===== src/rtl/decoder3to8_pulse.sv =====
// Registered 3-to-8 decoder: each accepted code drives one bit of y high for HOLD cycles,
// with a one-entry pending buffer so consecutive codes play back-to-back.
module decoder3to8_pulse #(
  parameter int HOLD = 4
) (
  input  logic       clk,
  input  logic       rst_n,
  input  logic       en,
  input  logic [2:0] code,
  input  logic       in_valid,
  output logic       in_ready,
  output logic [7:0] y,
  output logic       active,
  output logic       done
);

  localparam int CW = (HOLD > 1) ? $clog2(HOLD) : 1;
  localparam logic [CW-1:0] CNT_INIT = CW'(HOLD - 1);
  localparam logic [CW-1:0] CNT_ONE  = CW'(1);
  localparam logic          HOLD1    = (HOLD == 1);

  typedef enum logic {IDLE, ACTIVE} state_t;

  state_t        state;
  logic [CW-1:0] cnt;
  logic [2:0]    pend_code;
  logic          pend_valid;
  logic          accept;
  logic          last;

  assign in_ready = en && !pend_valid;
  assign accept   = in_valid && in_ready;
  assign last     = (cnt == '0);

  always_ff @(posedge clk or negedge rst_n) begin
    if (!rst_n) begin
      state      <= IDLE;
      cnt        <= '0;
      pend_code  <= '0;
      pend_valid <= 1'b0;
      y          <= '0;
      active     <= 1'b0;
      done       <= 1'b0;
    end else if (!en) begin
      // abort: drop the running pulse and any pending code, no done
      state      <= IDLE;
      cnt        <= '0;
      pend_valid <= 1'b0;
      y          <= '0;
      active     <= 1'b0;
      done       <= 1'b0;
    end else begin
      case (state)
        IDLE: begin
          done <= 1'b0;
          if (accept) begin
            state  <= ACTIVE;
            y      <= 8'b1 << code;
            active <= 1'b1;
            cnt    <= CNT_INIT;
            done   <= HOLD1;
          end
        end
        ACTIVE: begin
          if (!last) begin
            cnt  <= cnt - CNT_ONE;
            done <= (cnt == CNT_ONE);
            if (accept) begin
              pend_valid <= 1'b1;
              pend_code  <= code;
            end
          end else if (pend_valid) begin
            y          <= 8'b1 << pend_code;
            cnt        <= CNT_INIT;
            done       <= HOLD1;
            pend_valid <= 1'b0;
          end else if (accept) begin
            y    <= 8'b1 << code;
            cnt  <= CNT_INIT;
            done <= HOLD1;
          end else begin
            state  <= IDLE;
            y      <= '0;
            active <= 1'b0;
            done   <= 1'b0;
          end
        end
        default: state <= IDLE;
      endcase
    end
  end

endmodule


===== config.mk =====
export PLATFORM = ihp-sg13g2
export DESIGN_NAME = decoder3to8_pulse
export DESIGN_NICKNAME = d
export VERILOG_FILES = /design/src/rtl/decoder3to8_pulse.sv
export SDC_FILE = /design/constraint.sdc
export NUM_CORES = 1
export LEC_CHECK = 0
export BUFFER_PORTS_ARGS = -buffer_cell sg13g2_buf_2
export CELL_PAD_IN_SITES_DETAIL_PLACEMENT = 1
export CELL_PAD_IN_SITES_GLOBAL_PLACEMENT = 1
export CORE_AREA = 18 18 81 84
export DETAILED_ROUTE_END_ITERATION = 12
export DIE_AREA = 0 0 99 102
export GPL_ROUTABILITY_DRIVEN = 0
export HOLD_SLACK_MARGIN = 0.08
export PLACE_DENSITY_LB_ADDON = 0.1
export SLEW_MARGIN = 20
export SYNTH_ARGS = -nofsm -noshare
export SYNTH_HDL_FRONTEND = slang
export SYNTH_SLANG_ARGS = --single-unit

===== constraint.sdc =====
create_clock -name clk -period 2.35 [get_ports clk]
set_clock_uncertainty 0.2 [all_clocks]
set_input_delay 0.3525 -clock clk [delete_from_list [all_inputs] [get_ports clk]]
set_output_delay 0.3525 -clock clk [all_outputs]
set_load 0.01 [all_outputs]

# [Word level (Yosys, flattened, before mapping)]
# Cells that the tools add are included.
[classes] n_eq_ne=7 n_shift=2 reduce_logical=8 add_sub_neg=1 n_mux=28 bitwise_logic=2
[op_table] cell="$mux W8" n=5
[op_table] cell="$pmux W8 S2" n=1
[op_table] cell="$shl A1 B3 Y8 const A" n=2
[op_table] cell="$mux W1" n=14
[op_table] cell="$ne A3 B3 Y1 const B" n=3
[op_table] cell="$mux W2" n=4
[op_table] cell="$reduce_and A4 Y1" n=2
[op_table] cell="$pmux W1 S2" n=3
[op_table] cell="$pmux W2 S2" n=1
[op_table] cell="$reduce_and A2 Y1" n=2
[op_table] cell="$ne A3 B1 Y1 const B" n=1
[op_table] cell="$ne A3 B2 Y1 const B" n=1
[op_table] cell="$eq A2 B1 Y1 const B" n=1
[op_table] cell="$logic_and A1 B1 Y1" n=2
[op_table] cell="$logic_not A2 Y1" n=1
[op_table] cell="$ne A2 B1 Y1 const B" n=1
[op_table] cell="$not A1 Y1" n=2
[op_table] cell="$sub A2 B1 Y2 const B" n=1
[op_table] cell="$logic_not A1 Y1" n=1
[totals] wordCells=55 input_bits=7 output_inout_bits=11 ff_bits=17

# [Longest topological paths before layout]
# Gate-level depths: netlist of the first run.
[logic_depth] depth_word=8 ltp_mapped=7 depth_no_buf=4

# [Least setup slack after synthesis of the first run]
# OpenSTA, ideal clock, no wires.
[synth_timing] path_kind="input to register" start="input en" end="register y[0]" t_arrival_ns=0.805 path_buffers=2 path_stages=6 required_ns=2.027 slack_ns=1.221 setup_ns=0.123 path_cell_list="and2_1 -> a22oi_1 -> buf_8 -> buf_16 -> o21ai_1 -> a21oi_1"
[synth_via] elab_chain_cells=7 word_cells_on_any_way=10 classes_between="2 x eq/ne; 5 x mux; 3 x reduce/logical"
[synth_rtl] element="start, declared" line="8" source="input logic en,"
[synth_rtl] element="$logic_and A1 B1 Y1" line="31" source="assign in_ready = en && !pend_valid;"
[synth_rtl] element="$logic_and A1 B1 Y1" line="32" source="assign accept = in_valid && in_ready;"
[synth_rtl] element="$mux W8" line="77" source="end else if (accept) begin"
[synth_rtl] element="$mux W8" line="72" source="end else if (pend_valid) begin"
[synth_rtl] element="$mux W8" line="65" source="if (!last) begin"
[synth_rtl] element="$pmux W8 S2" line="53" source="case (state)"
[synth_rtl] element="$mux W8" line="44" source="end else if (!en) begin"
[synth_rtl] element="end signal, assigned" line="58" source="y <= 8'b1 << code;"
[synth_rtl] element="end signal, assigned" line="73" source="y <= 8'b1 << pend_code;"
[synth_rtl] element="end signal, assigned" line="78" source="y <= 8'b1 << code;"
[synth_rtl] element="end, declared" line="12" source="output logic [7:0] y,"
# Several ways; a longest one is shown, not always the timed one. The select of a mux whose other input is x is not followed.
# A chain may end at the register's enable or synchronous reset.

# [Worst setup path after layout of the first run]
[layout_timing] start="register cnt[1]" end="register y[1]"
[layout_via] elab_chain_cells=3
[layout_rtl] element="start, declared" line="25" source="logic [CW-1:0] cnt;"
[layout_rtl] element="start signal, assigned" line="66" source="cnt <= cnt - CNT_ONE;"
[layout_rtl] element="$logic_not A2 Y1" line="33" source="assign last = (cnt == '0);"
[layout_rtl] element="$ne A3 B2 Y1 (no line)"
[layout_rtl] element="$reduce_and A2 Y1 (no line)"
# Every way passes these cells.

==> results_dict.tcl, run 1 <==
set metrics [dict create \
    final_net_count 140 \
    area_delta_synth_final_pct 9.524 \
    die_w_um 99 \
    period_share 0.5873 \
    hold_class "flop to flop" \
    outcome "finished clean" \
    cp_slowest_cell "dfrbpq_1" \
    num_rows 17 \
    clock-sinks 17 \
    cts_buffer_depth 2 \
    clkSlewWorstSetupHoldPaths_ns 0.07 \
    metal2_length_mm 1.925 \
    holdWs_ns 0.1253 \
    crit_top_cell "buf_1" \
    yosysTopAreaCell "dfrbpq_1" \
    startpoint "cnt[1]" \
    r2r-start "cnt[1]" \
    synth_comb_area_leader "simple AND/OR/NAND/NOR gates" \
    dp_hpwl_mm 2.601 \
    path_buf_inv 2 \
    ir_worst_vdd_mv 1.842 \
    p_per_area_nw_per_um2 360.1 \
    syn-num-nets 112 \
    cts_buffers 5 \
    drv_fanout 0 \
    drive_above_1_share 0.1791 \
    root_buffer "buf_2" \
    io_pins 18 \
    drt_first_pass_iters 4 \
    finalSetupTns_ns 0 \
    synth-simple-area-share 0.2074 \
    synthFlopType "dfrbpq_1" \
    cp.depth 6 \
    cp-end-kind "flop" \
    rsz0062_at_grt "no" \
    routed_via_density 6.022 \
    synth-compound-area-share 0.1777 \
    critical-path-top-delay-family "compound AO/OA/AOI/OAI gates" \
    cts_setup_buffers 0 \
    synthTopCellsByCount "a21oi_1 (20), dfrbpq_1 (17), nor2_1 (12)" \
    drc 0 \
    synth.top_cell.area_share 0.4857 \
    worst_pin_slew_ns 0.3489 \
    maxCapViolCount 0 \
    whs_path_depth 1 \
    ys_seq_area_frac 0.4857 \
    grt_pass1_wl_mm 5.306 \
    maxSlewViolCount 0 \
    top_layer_used "Metal4" \
    cts_resized 0 \
    rrSetupSlack_ns 0.97 \
    routed-wl-metal4_um 31 \
    cts_tree "done" \
    clk_latency_ns 0.20 \
    antenna_found_initial 0 \
    r2r_cells 6 \
    finalPower_w 0.0006762 \
    grt-ovfl-total 0 \
    synth_cells 105 \
    critPathMaxFanout 7 \
    fp.coreArea_um2 4010 \
    wl_per_cell_um 24.21 \
    fin_area_um2 1878 \
    grt_start_max_net_pins 9 \
    drtAntennaViolNets 0 \
    worstSetupPathType "flop to flop" \
    cp.arrival_ns 1.26 \
    postSynthAreaPerCell_um2 16.33 \
    finalCriticalPeriod_ns 1.380 \
    synth_seq_cells 17 \
    yosysWarnings 1 \
    cts_hold_buf 0 \
    die_h_um 102 \
    max_clock_freq_mhz 724.5 \
    hold_viol_final 0 \
    die_area_um2 10100 \
    grt_pass1_vias 841 \
    insertedDiodeCount 0 \
    gr-usage-all-layers 0.04954 \
    max_stage_delay_ns 0.22 \
    muxShareOfSynthArea 0.04339 \
    relSlewSlack 0.8609 \
    synth_cell_types 22 \
    crit_path_start_kind "flop" \
    synthXorXnorAreaFrac 0 \
    setup_violations 0 \
    worstHoldStart "cnt[1]" \
    tap_cells 0 \
    drt_iter0_markers 39 \
    critPathRequiredTime_ns 2.23 \
    synth_most_common_cell "a21oi_1" \
    wirelength_mm 3.244 \
    crit_path_cell_trace "or2_1, a22oi_1, buf_1, buf_1, o21ai_1, a21oi_1" \
    dpl_cell_area_um2 1816 \
    synth_area_um2 1715 \
    start_util 0.4276 \
    route.metal3.wl_mm 1.287 \
    cellLeakagePower_nw 126.5 \
    htreeDepth 2 \
    synthTopCellsByArea "dfrbpq_1 (49%), a21oi_1 (11%), o21ai_1 (5.3%), nor2_1 (5.1%), mux2_1 (3.2%)" \
    numPortBuffers 17 \
    vias 807 \
]
[worst register-to-register path: cells and delay by family, from the launching register on]
| family | cells | stage delay [ns] |
|---|---|---|
| and+or+nand+nor | 1 | 0.15 |
| DFF | 1 | 0.22 |
| buffers and inverters | 2 | 0.35 |
| AOI/OAI and AO/OA | 3 | 0.35 |
[report_power, final]
group,internal [W],switching [W]
combinational,0.0000466,0.0000520
clock,0.0000461,0.0000702
sequential,0.000438,0.0000226
total,0.000531,0.000145
[layer usage]
metal / global-route usage / vias to the layer above
Metal1: - / 433
Metal2: 0.1326 / 364
Metal3: 0.07172 / 10
Metal4: 0 / 0
Metal5: 0 / -
[path summary, 6_finish.rpt]
check	endpoint
worst min-delay path	done
worst min register to register	done
worst max register to register	y[1]
min in group asynchronous	y[0]
worst max-delay path	y[1]
max in group asynchronous	pend_valid
[metrics by stage]
stage,util,setup slack [ns],std cells
after floorplan,-,1.221,105
after global placement,0.4529,0.8717,126
after detailed placement,0.4529,0.8241,126
after CTS,0.4683,0.9736,134
after global routing,0.4683,0.8631,134
final,0.4683,0.9698,134
[registers in the layout, indices dropped and copies added (netlist names)]
signal	cells
y	8
pend_code	3
cnt	2
active	1
done	1
pend_valid	1
state	1
[kinds of logic after synthesis]
logic type	after synthesis
AOI/OAI and AO/OA	33
muxes	4
and+or+nand+nor	41
DFF	17
buffers and inverters	10
[layout make-up]
class	count	area (um^2)
Timing Repair Buffer	27	226.8
Sequential cell	17	832.8
Clock buffer	5	45.36
Inverter	4	21.77
Fill cell	300	2132
Clock inverter	3	16.33
Multi-Input combinational cell	78	734.8
[layout by cell type (no fill, tap or decap), drive strengths merged]
cell type   n
buf        32
nor3        4
a22oi       3
nand2b      4
nand3       5
nand2       5
o21ai      10
a21oi      20
and2        4
nand4       1
nor2b       3
dfrbpq     17
inv         7
nand3b      2
or2         1
nor2       12
mux2        4
Power figures use the tool's default switching activity.
==> run 2, diff against run 1 <==
--- a/config.mk
+++ b/config.mk
@@ -8,9 +8,8 @@
 export BUFFER_PORTS_ARGS = -buffer_cell sg13g2_buf_2
 export CELL_PAD_IN_SITES_DETAIL_PLACEMENT = 1
 export CELL_PAD_IN_SITES_GLOBAL_PLACEMENT = 1
-export CORE_AREA = 18 18 81 84
+export CORE_UTILIZATION = 43
 export DETAILED_ROUTE_END_ITERATION = 12
-export DIE_AREA = 0 0 99 102
 export GPL_ROUTABILITY_DRIVEN = 0
 export HOLD_SLACK_MARGIN = 0.08
 export PLACE_DENSITY_LB_ADDON = 0.1
==> constraint.sdc (replaced) <==
create_clock -name clk -period 1.45 [get_ports clk]
set_clock_uncertainty 0.2 [all_clocks]
set_input_delay 0.2175 -clock clk [delete_from_list [all_inputs] [get_ports clk]]
set_output_delay 0.2175 -clock clk [all_outputs]
set_load 0.01 [all_outputs]
==> run 2 against run 1 <==
Sequential power up 63%; routed wire length up 6.8%; cell count up 5.2%; combinational power up 81%; sequential share of layout area down 2.7 points; via count up 4.8%; fmax up 4.5%.
==> results_dict.tcl, run 2 (same netlist as run 1, synthesis figures left out) <==
set metrics [dict create \
    top_regs "y (8), pend_code (3), cnt (2)" \
    clkSlewWorstSetupHoldPaths_ns 0.06 \
    hold_class "primary input to flop" \
    relSlewSlack 0.8619 \
    drt_first_pass_iters 4 \
    critPathRequiredTime_ns 1.31 \
    final_util 0.5258 \
    worst_pin_slew_ns 0.3463 \
    fp.coreArea_um2 3803 \
    drt_iter0_markers 57 \
    grt_pass1_wl_mm 5.803 \
    grt_start_max_net_pins 9 \
    insertedDiodeCount 0 \
    drive_above_1_share 0.1773 \
    die_h_um 98.15 \
    seq_power_share 0.674 \
    num_rows 16 \
    die_area_um2 9632 \
    cellLeakagePower_nw 109.0 \
    start_util 0.4509 \
    maxCapViolCount 0 \
    die_w_um 98.15 \
    drv_fanout 0 \
    numPortBuffers 17 \
    crit_path_cell_trace "or2_1, a22oi_1, buf_8, o21ai_1, a21oi_1" \
    ir_worst_vdd_mv 2.265 \
    drtAntennaViolNets 0 \
    worstSetupPathType "flop to flop" \
    critical-path-top-delay-family "compound AO/OA/AOI/OAI gates" \
    rsz0062_at_grt "no" \
    finalSetupTns_ns 0 \
    wirelength_mm 3.466 \
    p_int_w 0.0008762 \
    cp_slowest_cell "a22oi_1" \
    gr-usage-all-layers 0.05846 \
    period_share 0.9111 \
    p_per_area_nw_per_um2 556.9 \
    cp.arrival_ns 1.19 \
    outcome "finished clean" \
    grt-ovfl-total 0 \
    hold_viol_final 0 \
    cts_buffer_depth 2 \
    largest-register "y" \
    maxSlewViolCount 0 \
    antenna_found_initial 0 \
    finalCriticalPeriod_ns 1.321 \
    critPathMaxFanout 7 \
    crit_path_start_kind "flop" \
    cp-end-kind "flop" \
    max_clock_freq_mhz 756.9 \
    max_stage_delay_ns 0.30 \
    dp_hpwl_mm 2.561 \
    fin_area_um2 1999 \
    root_buffer "buf_2" \
    route.metal3.wl_mm 1.674 \
    clock-sinks 17 \
    p_sw_w 0.0002371 \
    drc 0 \
    routed_via_density 6.000 \
    netSwitchingFraction 0.2129 \
    htreeDepth 2 \
    dpl_cell_area_um2 1840 \
    clk_latency_ns 0.20 \
    grt_pass1_vias 925 \
    final_net_count 147 \
    setup_violations 0 \
    io_pins 18 \
    cts_buffers 5 \
    path_buf_inv 1 \
    final_cell_mix "buf_2 (22), a21oi_1 (20), dfrbpq_1 (17), nor2_1 (12)" \
    power_frac_comb 0.161 \
    largest_reg_flops 8 \
    holdWs_ns 0.1166 \
    pwr-share-clk 0.165 \
    final_common_cell "buf_2" \
    vias 846 \
    metal2_length_mm 1.753 \
    tap_cells 0 \
    routed-wl-metal4_um 38 \
    wl_per_cell_um 24.58 \
    area_delta_synth_final_pct 16.61 \
    cts_tree "done" \
]
-- run 2: final cells by class --
cell class	instances	area (um^2)
Timing Repair Buffer	34	348.4
Sequential cell	17	832.8
Multi-Input combinational cell	78	734.8
Clock buffer	5	45.36
Fill cell	268	1804
Inverter	4	21.77
Clock inverter	3	16.33
-- run 2: tightest hold or removal path: stages --
cell and delay, ns:
buf_2 0.09, nand2_1 0.04, a22oi_1 0.06, and2_1 0.08
-- run 2: per-layer routing --
layer / global-route usage / vias to the layer above / share of wire
Metal1: - / 447 / -
Metal2: 0.1400 / 388 / 0.51
Metal3: 0.09865 / 11 / 0.48
Metal4: 0 / 0 / 0.011
Metal5: 0 / - / 0
-- run 2: power groups by stage --
stage	clock network (W)	logic, W	registers (W)
finish	0.000184	0.000179	0.000751
global route	0.000215	0.000200	0.000757
CTS	0.000189	0.000180	0.000751
detailed placement	0	0.000168	0.000761
global placement	0	0.000165	0.000758
floorplan	0	0.000123	0.000751
-- run 2: what timing repair did --
item | 4_1_cts | 5_1_grt
setup buffers | 0 | 0
hold buffers | 6 | 0
gates resized for setup | 0 | 0
hold endpoints to repair | 9 | 0
-- run 2: stage by stage --
step / instances / setup WS, ns / total power (W)
2_1_floorplan: 105 / 0.3646 / 0.0008739
3_3_place_gp: 127 / 0.1333 / 0.0009232
3_5_place_dp: 127 / 0.1083 / 0.0009288
4_1_cts: 141 / 0.1204 / 0.001120
5_1_grt: 141 / 0.01697 / 0.001172
6_report: 141 / 0.1289 / 0.001113
-- run 2: worst paths after layout --
check / startpoint / to / slack (ns) / depth (start not counted)
hold / removal: in_valid / pend_valid / 0.12 / 4
min in group asynchronous: rst_n / state / 0.41 / 2
hold reg to reg: pend_code[1] / pend_code[1] / 0.14 / 1
setup / recovery: cnt[1] / y[7] / 0.13 / 5
max in group asynchronous: rst_n / done / 0.34 / 3
setup reg to reg: cnt[1] / y[7] / 0.13 / 5
==> run 3, diff against run 2 <==
--- a/config.mk
+++ b/config.mk
@@ -5,10 +5,11 @@
 export SDC_FILE = /design/constraint.sdc
 export NUM_CORES = 1
 export LEC_CHECK = 0
+export ABC_AREA = 1
 export BUFFER_PORTS_ARGS = -buffer_cell sg13g2_buf_2
 export CELL_PAD_IN_SITES_DETAIL_PLACEMENT = 1
 export CELL_PAD_IN_SITES_GLOBAL_PLACEMENT = 1
-export CORE_UTILIZATION = 43
+export CORE_UTILIZATION = 42
 export DETAILED_ROUTE_END_ITERATION = 12
 export GPL_ROUTABILITY_DRIVEN = 0
 export HOLD_SLACK_MARGIN = 0.08
==> run 3 against run 2 <==
Combinational power decreased by 19%; design area decreased by 1.8%; non-clock buffer count decreased by 9; setup slack improved by 0.029 ns; count of clock-buffer cells in the layout unchanged; sequential power about the same; clock power about the same; sequential share of layout area increased by 0.77 points; synthesized area decreased by 3.2%.
==> results_dict.tcl, run 3 <==
set metrics [dict create \
    synthTopCellsByCount "nand2_1 (40), nand3_1 (21), dfrbpq_1 (17)" \
    ys_seq_area_frac 0.5016 \
    postSynthAreaPerCell_um2 13.50 \
    cp.arrival_ns 1.15 \
    worstHoldStart "code[2]" \
    outcome "finished clean" \
    numPortBuffers 17 \
    dpl_cell_area_um2 1836 \
    top_regs "y (8), pend_code (3), cnt (2)" \
    crit_top_cell "nand3_1" \
    clock-sinks 17 \
    final_net_count 161 \
    drt_iter0_markers 58 \
    cts_buffers 5 \
    syn-num-nets 130 \
    synthFlopType "dfrbpq_1" \
    grt_start_max_net_pins 9 \
    area_delta_synth_final_pct 18.25 \
    drive_above_1_share 0.1677 \
    vias 861 \
    synth_area_um2 1660 \
    critPathRequiredTime_ns 1.31 \
    io_pins 18 \
    cts_setup_buffers 0 \
    ir_worst_vdd_mv 3.589 \
    wirelength_mm 3.391 \
    cts_buffer_depth 2 \
    drt_first_pass_iters 4 \
    yosysTopAreaCell "dfrbpq_1" \
    grt-ovfl-total 0 \
    root_buffer "buf_2" \
    synthTopCellsByArea "dfrbpq_1 (50%), nand2_1 (17%), nand3_1 (11%), nor2_1 (4.8%), inv_1 (4.6%)" \
    relSlewSlack 0.8927 \
    insertedDiodeCount 0 \
    finalCriticalPeriod_ns 1.292 \
    drc 0 \
    drv_fanout 0 \
    grt_pass1_vias 891 \
    cp-end-kind "flop" \
    grtUsagemetal2 0.1493 \
    synth_seq_cells 17 \
    cts_tree "done" \
    instances_no_fill 155 \
    htreeDepth 2 \
    fin_area_um2 1963 \
    antenna_found_initial 0 \
    rsz0062_at_grt "no" \
    crit_path_cell_trace "inv_4, nand3_1, inv_1, nand3_1, o21ai_1" \
    cts_resized 0 \
    r2r-start "pend_valid" \
    maxSlewViolCount 0 \
    final_util 0.5202 \
    grtUsagemetal3 0.08745 \
    timing.rr.end "pend_code[2]" \
    final_common_cell "nand2_1" \
    dpl.cell_count 143 \
    synth_cells 123 \
    tap_cells 0 \
    critPathMaxFanout 7 \
    period_share 0.8912 \
    synth_most_common_cell "nand2_1" \
    routed_via_density 5.555 \
    crit_path_start_kind "flop" \
    finalPower_w 0.001085 \
    dp_hpwl_mm 2.707 \
    grt-busiest-layer "Metal2" \
    max_clock_freq_mhz 773.9 \
    whs_endpoint "y[5]" \
    setup_violations 0 \
    clk_latency_ns 0.20 \
    worstSetupPathType "flop to flop" \
    yosysWarnings 1 \
    die_area_um2 9579 \
    rrSetupSlack_ns 0.16 \
    grt_use_metal4 0 \
    finalSetupTns_ns 0 \
    r2r_cells 5 \
    grt_pass1_wl_mm 5.688 \
    largest_reg_flops 8 \
    die_w_um 97.87 \
    p_per_area_nw_per_um2 552.9 \
    synth.top_cell.area_share 0.5016 \
    hold_class "primary input to flop" \
    fp.coreArea_um2 3774 \
    die_h_um 97.87 \
    largest-register "y" \
    cellLeakagePower_nw 106.1 \
    cp_slowest_cell "dfrbpq_1" \
    max_stage_delay_ns 0.24 \
    maxCapViolCount 0 \
    wl_per_cell_um 21.88 \
    final_cell_mix "nand2_1 (40), buf_2 (22), nand3_1 (21), inv_1 (17), dfrbpq_1 (17)" \
    gr-usage-all-layers 0.05719 \
    num_rows 16 \
    fill_cells 287 \
    start_util 0.4399 \
    synth_cell_types 15 \
    clkSlewWorstSetupHoldPaths_ns 0.06 \
    drtAntennaViolNets 0 \
    hold_viol_final 0 \
    worst_pin_slew_ns 0.2691 \
    whs_path_depth 5 \
]
[run 3: cell count changes after synthesis, moves of 4 or more]
cell	change
o21ai_1	-4
nand3_1	+16
nand2_1	+35
a21oi_1	-16
and2_1	-4
inv_1	+10
[run 3: cell type report]
type,instances,area (um^2),area share
Sequential cell,17,832.8,0.4242
Multi-Input combinational cell,90,733.0,0.3734
Inverter,15,87.09,0.04436
Clock buffer,5,45.36,0.02311
Clock inverter,3,16.33,0.008318
Timing Repair Buffer,25,248.6,0.1266
[run 3: repair_timing]
action                                 in CTS  in global routing
setup endpoints to repair                   0                  0
hold buffers                                3                  1
endpoints found under the hold margin       4                  1
[run 3: metrics by stage]
stage	worst slack, ns	hold WS (ns)
finish	0.1578	0.09632
global route	0.04556	0.1143
floorplan	0.3427	0.07710
CTS	0.1486	0.08069
global placement	0.1828	0.08341
detailed placement	0.1459	0.08483
[run 3: cell families after synthesis]
kind of cell | share of synthesized area
buffers and inverters | 0.05683
AO/OA/AOI/OAI | 0.05464
AND/OR/NAND/NOR | 0.3869
flip-flops | 0.5016
[run 3: power breakdown]
group | internal, W | switching [W]
logic | 0.0000529 | 0.0000923
registers | 0.000711 | 0.0000425
clock network | 0.0000747 | 0.000112
total | 0.000838 | 0.000247
[run 3: worst max-delay path: cells and delay by family, from the launching register on]
kind | cells | cell delay, ns
buffers and inverters | 2 | 0.12
AND/OR/NAND/NOR | 2 | 0.43
AO/OA/AOI/OAI | 1 | 0.16
flip-flops | 1 | 0.24
[run 3: how the worst max path moves through the flow]
stage / endpoint / cells past startpoint / startpoint / slack, ns
floorplan: y[0] / 7 / pend_valid / 0.34
global placement: pend_code[2] / 5 / en / 0.18
detailed placement: pend_code[1] / 5 / en / 0.15
CTS: pend_code[2] / 5 / pend_valid / 0.15
global route: pend_code[2] / 5 / pend_valid / 0.05
finish: pend_code[2] / 5 / pend_valid / 0.16
[run 3: metal layers]
layer   wire length (um)  up-vias
Metal1                 -      471
Metal2              1908      376
Metal3              1435       14
Metal4                47        0
Metal5                 0        -
